<file path="src/rtl/multi_byte_adder_seq_pkg.sv">
// ============================================================================
// Module : multi_byte_adder_seq_pkg
// Brief  : Shared constants and state encodings for the byte-serial adder.
// Rev    : 1.0  initial release
// ============================================================================
`default_nettype none

package multi_byte_adder_seq_pkg;
   localparam int BYTE_W        = 8;
   localparam int NUM_BYTES_DEF = 4;
   localparam int CNT_W_DEF     = 4;

   localparam logic [0:0] ST_IDLE  = 1'b0;
   localparam logic [0:0] ST_ACCUM = 1'b1;
endpackage

`default_nettype wire

</file>
<file path="src/rtl/hybrid_adder_circuit.sv">
// ============================================================================
// Module : hybrid_adder_circuit
// Brief  : 8-bit adder: bits 1:0 ripple, bits 4:2 carry-lookahead, bits 7:5 ripple.
// Rev    : 1.0  initial release
// ============================================================================
`default_nettype none

module hybrid_adder_circuit (
   output logic [7:0] S,
   output logic       C8,
   input  logic [7:0] X,
   input  logic [7:0] Y,
   input  logic       C0
);
   logic [7:0] gen;
   logic [7:0] prop;

   assign gen  = X & Y;
   assign prop = X ^ Y;

   always_comb begin
      logic [8:0] carry;
      carry    = '0;
      carry[0] = C0;
      for (int i = 0; i < 2; i++) begin
         carry[i+1] = gen[i] | (prop[i] & carry[i]);
      end
      // Lookahead group: all three carries derive directly from carry[2].
      carry[3] = gen[2] | (prop[2] & carry[2]);
      carry[4] = gen[3] | (prop[3] & gen[2]) | (prop[3] & prop[2] & carry[2]);
      carry[5] = gen[4] | (prop[4] & gen[3]) | (prop[4] & prop[3] & gen[2])
               | (prop[4] & prop[3] & prop[2] & carry[2]);
      for (int i = 5; i < 8; i++) begin
         carry[i+1] = gen[i] | (prop[i] & carry[i]);
      end
      S  = prop ^ carry[7:0];
      C8 = carry[8];
   end
endmodule

`default_nettype wire

</file>
<file path="src/rtl/multi_byte_adder_seq.sv">
// ============================================================================
// Module : multi_byte_adder_seq
// Brief  : Byte-serial multi-precision adder, LSB first, valid/ready streams.
//          MULTI_BYTE_ADDER_SEQ_OVF_EN enables signed-overflow on the last byte.
// Rev    : 1.0  initial release
// ============================================================================
`default_nettype none

module multi_byte_adder_seq
   import multi_byte_adder_seq_pkg::*;
#(
   parameter int NUM_BYTES = NUM_BYTES_DEF,
   parameter int CNT_W     = CNT_W_DEF
) (
   input  logic              clk,
   input  logic              rst,
   input  logic              in_valid,
   output logic              in_ready,
   input  logic [BYTE_W-1:0] in_x,
   input  logic [BYTE_W-1:0] in_y,
   input  logic              cin,
   output logic              out_valid,
   input  logic              out_ready,
   output logic [BYTE_W-1:0] out_sum,
   output logic              out_last,
   output logic              out_cout,
   output logic              out_ovf,
   output logic              busy
);
   localparam logic [CNT_W-1:0] LAST_IDX = CNT_W'(NUM_BYTES - 1);

   logic [0:0]        state_q, state_d;
   logic [CNT_W-1:0]  cnt_q, cnt_d;
   logic              carry_q, carry_d;
   logic              out_valid_q, out_valid_d;
   logic [BYTE_W-1:0] out_sum_q, out_sum_d;
   logic              out_last_q, out_last_d;
   logic              out_cout_q, out_cout_d;

   logic              in_xfer;
   logic              out_xfer;
   logic              is_last;
   logic              adder_c0;
   logic              adder_c8;
   logic [BYTE_W-1:0] adder_s;

   assign in_ready = !out_valid_q || out_ready;
   assign in_xfer  = in_valid && in_ready;
   assign out_xfer = out_valid_q && out_ready;
   assign is_last  = (cnt_q == LAST_IDX);
   // Byte 0 always starts from cin; the previous operand's carry never leaks in.
   assign adder_c0 = (cnt_q == '0) ? cin : carry_q;

   hybrid_adder_circuit u_adder (
      .S  (adder_s),
      .C8 (adder_c8),
      .X  (in_x),
      .Y  (in_y),
      .C0 (adder_c0)
   );

   always_ff @(posedge clk) begin
      if (rst) begin
         state_q <= ST_IDLE;
      end else begin
         state_q <= state_d;
      end
   end

   always_comb begin
      state_d = state_q;
      if (in_xfer) begin
         state_d = is_last ? ST_IDLE : ST_ACCUM;
      end
   end

   always_comb begin
      busy = (state_q == ST_ACCUM);
   end

   always_comb begin
      cnt_d       = cnt_q;
      carry_d     = carry_q;
      out_valid_d = out_valid_q;
      out_sum_d   = out_sum_q;
      out_last_d  = out_last_q;
      out_cout_d  = out_cout_q;
      if (in_xfer) begin
         cnt_d       = is_last ? '0 : cnt_q + CNT_W'(1);
         carry_d     = adder_c8;
         out_valid_d = 1'b1;
         out_sum_d   = adder_s;
         out_last_d  = is_last;
         out_cout_d  = is_last & adder_c8;
      end else if (out_xfer) begin
         out_valid_d = 1'b0;
      end
   end

   always_ff @(posedge clk) begin
      if (rst) begin
         cnt_q       <= '0;
         carry_q     <= 1'b0;
         out_valid_q <= 1'b0;
         out_sum_q   <= '0;
         out_last_q  <= 1'b0;
         out_cout_q  <= 1'b0;
      end else begin
         cnt_q       <= cnt_d;
         carry_q     <= carry_d;
         out_valid_q <= out_valid_d;
         out_sum_q   <= out_sum_d;
         out_last_q  <= out_last_d;
         out_cout_q  <= out_cout_d;
      end
   end

   assign out_valid = out_valid_q;
   assign out_sum   = out_sum_q;
   assign out_last  = out_last_q;
   assign out_cout  = out_cout_q;

`ifdef MULTI_BYTE_ADDER_SEQ_OVF_EN
   logic out_ovf_q, out_ovf_d;

   always_comb begin
      out_ovf_d = out_ovf_q;
      if (in_xfer) begin
         out_ovf_d = is_last && (in_x[BYTE_W-1] == in_y[BYTE_W-1])
                     && (adder_s[BYTE_W-1] != in_x[BYTE_W-1]);
      end
   end

   always_ff @(posedge clk) begin
      if (rst) begin
         out_ovf_q <= 1'b0;
      end else begin
         out_ovf_q <= out_ovf_d;
      end
   end

   assign out_ovf = out_ovf_q;
`else
   assign out_ovf = 1'b0;
`endif
endmodule

`default_nettype wire

</file>
<file path="config.mk">
export PLATFORM = ihp-sg13g2
export DESIGN_NAME = multi_byte_adder_seq
export DESIGN_NICKNAME = d
export VERILOG_FILES = /design/src/rtl/multi_byte_adder_seq_pkg.sv /design/src/rtl/hybrid_adder_circuit.sv /design/src/rtl/multi_byte_adder_seq.sv
export SDC_FILE = /design/constraint.sdc
export NUM_CORES = 1
export LEC_CHECK = 0
export BUFFER_PORTS_ARGS = -buffer_cell sg13g2_buf_4
export CORE_ASPECT_RATIO = 1.1
export CORE_MARGIN = 25
export CORE_UTILIZATION = 30
export CTS_CLUSTER_SIZE = 6
export DETAILED_ROUTE_END_ITERATION = 10
export PLACE_DENSITY_LB_ADDON = 0.12
export SYNTH_ARGS = -nofsm -noshare
export SYNTH_HDL_FRONTEND = slang
export SYNTH_SLANG_ARGS = --single-unit
export TNS_END_PERCENT = 50
</file>
<file path="constraint.sdc">
create_clock -name clk -period 4.4 [get_ports clk]
set_input_delay 0.44 -clock clk [delete_from_list [all_inputs] [get_ports clk]]
set_output_delay 0.44 -clock clk [all_outputs]
set_load 0.02 [all_outputs]
</file>
* After elaboration in Yosys (flattened, before gate mapping) *
Index checks and enable logic that the tools add are counted.

word-level totals
  bits in latches = 0
  memories = 0
  register bits = 17
  output and inout port bits = 14
  input bits = 21
  ROM bits = 0
  memory bits (writable) = 0
  logic and storage cells = 49

operators by class
  eq/ne operators = 1
  $lt $le $gt $ge = 0
  reductions and logical operators = 6
  bitwise logic cells = 29
  $add $sub $neg = 1
  mux-type cells = 5
  shift-type cells = 0
  multiply operators = 0
  divide/modulo/power cells = 0

operator list
  operator                                                         number
  8-bit XOR                                                        2
  1-bit AND                                                        15
  1-bit OR                                                         11
  8-bit AND                                                        1
  4-bit by 1-bit adder with 4-bit output, second input constant    1
  4-bit by 2-bit == test with 1-bit output, second input constant  1
  4-bit logical NOT                                                1
  1-bit two-way mux                                                4
  4-bit two-way mux                                                1
  1-bit logical AND                                                2
  2-bit nonzero test                                               1
  1-bit logical NOT                                                1
  1-bit logical OR                                                 1

* Depth between registers and ports, before layout *
Gate-level depths: netlist of run 1.

  depth in word-level cells = 15
  gate-level depth with buffers = 8
  mapped depth without buffers = 8

* Modules after synthesis *
From an unflattened synthesis of run 1, not the netlist that was laid out.

unflattened totals
  cell total of the unflattened synthesis = 143
  area total of the unflattened synthesis = 2,104.6 um^2

by module, submodules not included
  module                area an instance (um^2)  cells each  instances  sequential area each (um^2)
  multi_byte_adder_seq  1,524.1                  88          1          832.8
  hybrid_adder_circuit  580.5                    55          1          0.0

* Worst setup path after synthesis of run 1 *
No wires, ideal clock.

  path type = in2reg
  start = in in_x[1]
  end = reg out_sum_q[7] (netlist: out_sum[7])
  cell stages on the path = 8
  arrival time = 1,357 ps
  path buffers = 0
  library setup time = 118 ps
  path slack = 2,925 ps
  data required time = 4,282 ps
  cell sequence = o21ai_1 a21oi_1 and3_1 o21ai_1 a22oi_1 or3_1 nand3b_1 and4_1

on the way
  word-level cells in the longest chain between the ends = 10
  elaborated cells on any way between the ends = 11
  those cells by class = bitwise (11)

ends and longest elaborated chain
  element               line                         RTL
  from (decl)           multi_byte_adder_seq.sv:19   input logic [BYTE_W-1:0] in_x,
  8-bit XOR             hybrid_adder_circuit.sv:19   assign prop = X ^ Y;
  1-bit AND             hybrid_adder_circuit.sv:26   carry[i+1] = gen[i] | (prop[i] & carry[i]);
  1-bit OR (*)          hybrid_adder_circuit.sv:26
  1-bit AND (*)         hybrid_adder_circuit.sv:32   | (prop[4] & prop[3] & prop[2] & carry[2]);
  1-bit OR (*)          hybrid_adder_circuit.sv:32
  1-bit AND (*)         hybrid_adder_circuit.sv:34   carry[i+1] = gen[i] | (prop[i] & carry[i]);
  1-bit OR (*)          hybrid_adder_circuit.sv:34
  1-bit AND (*)         hybrid_adder_circuit.sv:34
  1-bit OR (*)          hybrid_adder_circuit.sv:34
  8-bit XOR (*)         hybrid_adder_circuit.sv:36   S = prop ^ carry[7:0];
  to (signal assigned)  multi_byte_adder_seq.sv:112  out_sum_q <= out_sum_d;
  to (decl)             multi_byte_adder_seq.sv:36   logic [BYTE_W-1:0] out_sum_q, out_sum_d;

Every way passes the cells marked *; elsewhere a longest branch is shown, timed or not.
A chain may end at the register's enable or synchronous reset.

* Worst setup path after layout of run 1 *
  start = reg cnt_q[0]
  end = reg out_sum_q[4] (netlist: out_sum[4])

on the way
  word-level cells in the longest chain between the ends = 9

ends and longest elaborated chain
  element                 line                         RTL
  from (decl)             multi_byte_adder_seq.sv:33   logic [CNT_W-1:0] cnt_q, cnt_d;
  from (signal assigned)  multi_byte_adder_seq.sv:109  cnt_q <= cnt_d;
  4-bit logical NOT       multi_byte_adder_seq.sv:52   assign adder_c0 = (cnt_q == '0) ? cin : carry_q;
  1-bit two-way mux       multi_byte_adder_seq.sv:52
  1-bit AND               hybrid_adder_circuit.sv:26
  1-bit OR                hybrid_adder_circuit.sv:26
  1-bit AND               hybrid_adder_circuit.sv:26
  1-bit OR                hybrid_adder_circuit.sv:26
  1-bit AND               hybrid_adder_circuit.sv:30   carry[4] = gen[3] | (prop[3] & gen[2]) | (prop[3] & prop[2] & carry[2]);
  1-bit OR                hybrid_adder_circuit.sv:30
  8-bit XOR               hybrid_adder_circuit.sv:36

Every way passes these cells.

==> impl_metrics.ini, run 1 <==
[worst_setup_path]
r2r_end = out_sum[4]
cp.arrival_ns = 1.64
crit_path_end_kind = flip-flop
setup.worst_path.start = cnt_q[0]
required_ns = 4.46
crit_end = out_sum[4]
timing.rr.start = cnt_q[0]
r2r_slack_ns = 2.83
cp-start-kind = flip-flop
path_max_fanout = 6
worstSetupPathType = flip-flop to flip-flop
r2r_cells = 8

[power]
p_comb_frac = 0.210
ir_drop_mv = 1.41
p_leak_uw = 0.252
p_sw_uw = 84.1
p_clk_frac = 0.210
switching_share = 0.213
cellPowerDensity_mw_per_mm2 = 142
p_int_uw = 310
p_seq_frac = 0.580

[synthesis]
netlist_instances = 146
synth.distinct_cells = 30
avgSynthCellArea_um2 = 14.6
yosysSeqAreaShare = 0.392
ys_warn_count = 1
synth_top_area_cell = dfrbpq_1
yosysTopAreaCellShare = 0.392
ys_ff_latch = 17
ys.flop_type = dfrbpq_1
syn-cell-area_mm2 = 0.00212
synthTopCellsByArea = dfrbpq_1 39%, nand2_1 9.2%, xnor2_1 7.5%

[place]
dp_hpwl_um = 3670
gp_congestion = 0.481
io_buffers = 33

[timing]
setup_viol = 0
finalHoldViolations = 0
grt_setup_unrepaired = false
timing.final.crit_period_ns = 1.57
relSlewSlack = 0.893
fin_skew_ns = 0.00509
slew_viol_final = 0
finalCritPeriodShare = 0.358
setup_tns_ns = 0
fmax_mhz = 636
fin_hold_ws_ns = 0.295
worst_pin_slew_ns = 0.269
drv_fanout = 0

[routing]
drt-pass1-iter-count = 4
wl_metal2_um = 2630
drc_errors = 0
drt_iter0_drc = 30
wl_metal4_um = 9
routed_wl_um = 4330
wl_metal3_um = 1690
top_layer = Metal4
ant_nets = 0
viasPerCell = 5.01
routedWlPerCell_um = 21.4
vias = 1012

[job]
max-cap-violations = 0

[floorplan]
die_h_um = 138
num_rows = 22
floorplan.tapcells = 0
die_w_um = 130
core_mm2 = 0.00663
die_area_mm2 = 0.0180
initial_core_util = 0.321
io_pins = 35

[layout]
post-route-util = 0.420
mostFrequentLayoutCells = 38 x buf_4, 27 x nand2_1, 17 x dfrbpq_1, 17 x tiehi, 14 x a21oi_1
syn_to_final_growth_pct = 31.1
final_common_cell = buf_4
layout-drive-gt1-share = 0.208
layout.nets = 222
nFillCells = 428
diodes = 0

[cts]
clockBufferDepth = 2
clk_latency_ns = 0.18
cts.sinks = 17
cts_hold_buf = 0
htreeDepth = 2
cts_root_buffer = buf_4
cts_tree = done
cts.repair.resized = 0
cts_buffers = 5
post-cts-setup-buffers = 0
path_clk_slew_ns = 0.04

[worst_hold_path]
min-delay-path-class = flip-flop to flip-flop

[outcome]
status = completed

[global_routing]
antenna_found_initial = 0
grt_pass1_vias = 1077
grt_max_degree = 8
grt_overflow = 0
grt_pass1_wl_um = 7010
grt_usage = 0.0347
power groups by stage:
| stage | clock network, uW | registers, uW | logic [uW] |
|---|---|---|---|
| detailed placement | 0 | 232 | 84.1 |
| CTS | 85.6 | 229 | 84.4 |
| global route | 92.6 | 230 | 92.9 |
| floorplan | 0 | 235 | 45.8 |
| finish | 82.7 | 229 | 82.8 |
| global placement | 0 | 231 | 82.8 |
kinds of logic (layout without fill, tap and decap cells):
kind of cell	count (synthesis)	count (layout)	share of synthesized area
compound gates	29	29	0.135
flops	17	17	0.392
mux	5	5	0.0453
other cells	2	18	0.00683
buf+inv	11	51	0.0401
xor+xnor	17	17	0.116
simple gates	65	65	0.265
routing by layer:
layer	GRT usage	up-vias
Metal4	0	0
Metal2	0.0912	415
Metal1	-	595
Metal3	0.0521	2
Metal5	0	-
cells in the mapped netlist, types with 4 or more instances:
cell type,number
or2_1,4
nor2_1,11
a22oi_1,4
nand2_1,27
o21ai_1,7
and2_1,4
dfrbpq_1,17
xnor2_1,11
xor2_1,6
a21oi_1,14
inv_1,6
sequential cells by signal, summed over array words and instances (netlist names):
| register | flops |
|---|---|
| out_last | 1 |
| out_cout | 1 |
| out_valid | 1 |
| out_sum | 8 |
| busy | 1 |
| carry_q | 1 |
| cnt_q | 4 |
critical path, cell delays in order, from the launching register on:
cell and delay [ns]:
dfrbpq_1 0.23, nor4_2 0.25, mux2_2 0.24, a221oi_1 0.27, a21o_1 0.17, o21ai_1 0.06
xnor2_1 0.09, nand2_1 0.06, a21oi_1 0.08
worst min path at each step:
stage	cells past startpoint	from	to
CTS	2	out_last	out_last
floorplan	2	out_last	out_last
global placement	2	out_last	out_last
detailed placement	2	out_last	out_last
global route	2	out_sum[2]	out_sum[2]
finish	2	out_last	out_last
metrics by stage:
step	setup WS (ns)	cell area [um^2]	total power, uW	cells
5_1_grt	2.68	2790	416	202
3_3_place_gp	2.75	2700	314	194
6_report	2.83	2790	395	202
4_1_cts	2.80	2790	399	202
2_1_floorplan	2.93	2240	281	162
3_5_place_dp	2.70	2700	316	194
area by class of cell:
type,count,area [um^2],share of cell area
repair buffers,37,508,0.182
multi-input cells,116,1190,0.428
clock buffers,5,72.6,0.0261
inverters,6,32.7,0.0117
clock inverters,3,16.3,0.00586
tie cells,18,131,0.0469
flip-flops and latches,17,833,0.299
Note: power is estimated with default switching activity, not from simulation.
==> inputs of run 2 (changes only) <==
==> constraint.sdc (replaced) <==
create_clock -name clk -period 1.59 [get_ports clk]
set_input_delay 0.159 -clock clk [delete_from_list [all_inputs] [get_ports clk]]
set_output_delay 0.159 -clock clk [all_outputs]
set_load 0.02 [all_outputs]
==> run 2 against run 1 <==
Compared with the run above:
- global-route usage up 0.055 points
- sequential share of layout area down 0.24 points
- register-to-register slack worse by 2.7 ns
- final cell count up 2.0%
- combinational power rose to 2.9 times the previous value
- critical endpoint is now out_sum[7]
- largest cell class unchanged
- largest power group unchanged
- highest routed layer unchanged
==> impl_metrics.ini, run 2 (synthesis results as in run 1) <==
[layout]
diodes = 0
layout-drive-gt1-share = 0.218
final_common_cell = buf_4
nFillCells = 430
layout.nets = 226
syn_to_final_growth_pct = 32.7
mostFrequentLayoutCells = 38 x buf_4, 27 x nand2_1, 17 x tiehi
multi_input_area_mm2 = 0.00119
layout.cells.non_filler = 206
largest_reg_flops = 8
seqCellArea_um2 = 836

[floorplan]
core_mm2 = 0.00663
floorplan.tapcells = 0
die_w_um = 130
io_pins = 35
die_area_mm2 = 0.0180
initial_core_util = 0.321
die_h_um = 138
num_rows = 22

[routing]
drt_iter0_drc = 50
drc_errors = 0
routedWlPerCell_um = 21.6
vias = 1052
drt-pass1-iter-count = 4
routed_wl_um = 4450
ant_nets = 0
viasPerCell = 5.11

[timing]
timing.final.crit_period_ns = 1.47
finalCritPeriodShare = 0.923
worst_pin_slew_ns = 0.226
drv_fanout = 0
setup_viol = 0
fin_skew_ns = 0.00392
grt_setup_unrepaired = true
setup_tns_ns = 0
layout_setup_ws_ns = 0.122
finalHoldViolations = 0
relSlewSlack = 0.910
slew_viol_final = 0
fmax_mhz = 681

[place]
gp_congestion = 0.481
dp.cells = 196
place_ws_ns = 0.121
dp_hpwl_um = 3620
io_buffers = 33

[worst_hold_path]
min_path_cells = 2
min-delay-path-class = primary input to flip-flop

[cts]
cts_buffers = 5
htreeDepth = 2
cts.sinks = 17
cts_tree = done
clk_latency_ns = 0.19
path_clk_slew_ns = 0.04
cts_hold_buf = 0
clockBufferDepth = 2
cts_root_buffer = buf_4

[global_routing]
grt_pass1_vias = 1104
grt_usage = 0.0352
grt_max_degree = 9
grt_pass1_wl_um = 7010
antenna_found_initial = 0
grt_overflow = 0

[power]
cellPowerDensity_mw_per_mm2 = 389
ir_drop_mv = 1.53
p_leak_uw = 0.249
finalPower_uw = 1100

[worst_setup_path]
crit_path_end_kind = flip-flop
cp-start-kind = flip-flop
r2r_cells = 8
worstSetupPathType = flip-flop to flip-flop
cp.arrival_ns = 1.54
required_ns = 1.66
r2r_slack_ns = 0.12
path_max_fanout = 5

[outcome]
status = completed

[job]
max-cap-violations = 0
-- run 2: cell types whose count changed in the layout (fill, tap and decap cells not counted), sizes merged --
| cell | change |
|---|---|
| buf | +4 |
-- run 2: report_power, final --
| part | total [uW] | internal (uW) | switching [uW] |
|---|---|---|---|
| Combinational | 236 | 122 | 115 |
| Sequential | 633 | 619 | 13.0 |
| Clock | 228 | 121 | 107 |
| Total | 1100 | 862 | 235 |
-- run 2: per-stage QoR --
step	hold WS, ns	area [um^2]	utilization
after floorplan	0.212	2240	-
after global placement	0.284	2710	0.409
after detailed placement	0.288	2710	0.409
after CTS	0.115	2800	0.423
after global routing	0.109	2820	0.426
final	0.118	2820	0.426
-- run 2: final cells by class --
class | count | area share
Timing Repair Buffer | 41 | 0.191
Clock inverter | 3 | 0.00579
Multi-Input combinational cell | 116 | 0.423
Clock buffer | 5 | 0.0257
Tie cell | 18 | 0.0463
Sequential cell | 17 | 0.297
Inverter | 6 | 0.0116
-- run 2: path summary, 6_finish.rpt --
| kind | endpoint | start |
|---|---|---|
| worst max-delay path | out_sum[7] | cnt_q[3] |
| worst min-delay path | out_sum[5] | rst |
| worst max register to register | out_sum[7] | cnt_q[3] |
| worst min register to register | out_last | out_last |
-- run 2: critical path: stages (launching register included) --
cell      delay, ns
dfrbpq_2       0.21
nor4_2         0.23
mux2_2         0.24
a22oi_1        0.09
o21ai_1        0.14
a22oi_1        0.10
or3_1          0.12
nand3b_1       0.08
and4_1         0.15
-- run 2: routing by layer --
metal | vias to the layer above | GRT usage | wire length (um)
Metal5 | - | 0 | 0
Metal4 | 0 | 0 | 23
Metal3 | 8 | 0.0490 | 1710
Metal2 | 441 | 0.0977 | 2720
Metal1 | 603 | - | -
-- run 2: timing repair --
item	in CTS	in global routing
setup buffers	0	2
resized for setup	0	2
setup endpoints to repair	0	4
==> inputs of run 3 (changes only) <==
--- a/config.mk
+++ b/config.mk
@@ -11,6 +11,7 @@
 export CORE_UTILIZATION = 30
 export CTS_CLUSTER_SIZE = 6
 export DETAILED_ROUTE_END_ITERATION = 10
+export MAX_ROUTING_LAYER = Metal4
 export PLACE_DENSITY_LB_ADDON = 0.12
 export SYNTH_ARGS = -nofsm -noshare
 export SYNTH_HDL_FRONTEND = slang
==> run 3 against run 2 <==
Compared with the run above:
- combinational power about the same
- total power about the same
- non-clock buffer count unchanged
- clock-buffer cell count unchanged
- wire length up 0.45%
- global-route usage rose by 1.4 points
- largest cell class unchanged
- highest routed layer unchanged
==> impl_metrics.ini, run 3 (synthesis results as in run 1) <==
[timing]
layout_setup_ws_ns = 0.125
finalHoldViolations = 0
grt_setup_unrepaired = true
fmax_mhz = 683
fin_skew_ns = 0.00294
worst_pin_slew_ns = 0.224
setup_viol = 0
relSlewSlack = 0.911
slew_viol_final = 0
finalCritPeriodShare = 0.921
drv_fanout = 0
timing.final.crit_period_ns = 1.47

[place]
place_ws_ns = 0.121
io_buffers = 33
dp_hpwl_um = 3620
gp_congestion = 0.590
dp.cells = 196

[cts]
cts_root_buffer = buf_4
cts_hold_buf = 0
cts_buffers = 5
path_clk_slew_ns = 0.04
clockBufferDepth = 2
clk_latency_ns = 0.19
cts.sinks = 17
cts_tree = done
htreeDepth = 2

[worst_setup_path]
slowest_stage = mux2_2
cp-start-kind = flip-flop
cp.arrival_ns = 1.54
r2r_cells = 8
worstSetupPathType = flip-flop to flip-flop
worstPathCellList = nor4_2 -> mux2_2 -> a22oi_1 -> o21ai_1 -> a22oi_1 -> or3_1 -> nand3b_1 -> and4_1
required_ns = 1.66
max_stage_delay_ns = 0.24
critPathMostFrequentCell = a22oi_1
path_max_fanout = 5
crit_path_end_kind = flip-flop

[power]
finalPower_uw = 1100
p_leak_uw = 0.249
ir_drop_mv = 1.53
cellPowerDensity_mw_per_mm2 = 389

[global_routing]
grt_overflow = 0
grt_usage = 0.0491
grt_max_degree = 9
antenna_found_initial = 0
grt_pass1_vias = 1109
grt_pass1_wl_um = 7020

[floorplan]
io_pins = 35
die_h_um = 138
floorplan.tapcells = 0
initial_core_util = 0.321
core_mm2 = 0.00663
num_rows = 22
die_area_mm2 = 0.0180
die_w_um = 130

[layout]
layout.nets = 226
layout.cells.non_filler = 206
largest_reg_flops = 8
nFillCells = 430
final_common_cell = buf_4
mostFrequentLayoutCells = 38 x buf_4, 27 x nand2_1, 17 x tiehi
seqCellArea_um2 = 836
syn_to_final_growth_pct = 32.7
layout-drive-gt1-share = 0.218
multi_input_area_mm2 = 0.00119
diodes = 0

[outcome]
status = completed

[routing]
drt-pass1-iter-count = 4
ant_nets = 0
routedWlPerCell_um = 21.7
viasPerCell = 5.05
vias = 1041
drc_errors = 0
routed_wl_um = 4470
drt_iter0_drc = 50

[job]
max-cap-violations = 0

[worst_hold_path]
min_path_cells = 2
min-delay-path-class = primary input to flip-flop
-- run 3: cell counts in the layout (fill, tap and decap cells not counted) --
No cell type changed its count.
-- run 3: layout make-up --
cell class / instances / area share
Inverter: 6 / 0.0116
Tie cell: 18 / 0.0463
Clock buffer: 5 / 0.0257
Timing Repair Buffer: 41 / 0.191
Multi-Input combinational cell: 116 / 0.423
Sequential cell: 17 / 0.297
Clock inverter: 3 / 0.00579
-- run 3: critical path: cells and delay by family, from the launching register on --
| kind | cells | cell delay, ns |
|---|---|---|
| and+or+nand+nor | 4 | 0.58 |
| AOI/OAI and AO/OA | 3 | 0.33 |
| muxes | 1 | 0.24 |
| DFF | 1 | 0.21 |
-- run 3: path summary, 6_finish.rpt --
| kind | from | slack (ns) | to |
|---|---|---|---|
| min reg2reg | out_last | 0.29 | out_last |
| max | cnt_q[3] | 0.12 | out_sum[7] |
| min | rst | 0.12 | out_sum[6] |
| max reg2reg | cnt_q[3] | 0.12 | out_sum[7] |
-- run 3: power breakdown --
group	internal (uW)	switching [uW]
Clock	121	107
Sequential	619	13.0
Combinational	122	115
-- run 3: per-layer routing --
layer	global-route usage	part of all wire	wire length (um)
Metal5	-	0	0
Metal4	0	0.0020	9
Metal3	0.0488	0.38	1720
Metal2	0.0985	0.61	2740
-- run 3: metrics by stage --
| step | hold WS, ns | setup TNS (ns) | cell area, um^2 | util |
|---|---|---|---|---|
| final | 0.116 | 0 | 2820 | 0.426 |
| after global routing | 0.109 | -0.0448 | 2820 | 0.426 |
| after CTS | 0.115 | 0 | 2800 | 0.423 |
| after detailed placement | 0.288 | 0 | 2710 | 0.409 |
| after global placement | 0.284 | 0 | 2710 | 0.409 |
| after floorplan | 0.212 | 0 | 2240 | - |
-- run 3: repair_timing --
| item | 4_1_cts | 5_1_grt |
|---|---|---|
| setup endpoints to repair | 0 | 4 |
| gates resized for setup | 0 | 2 |
| setup buffers | 0 | 2 |
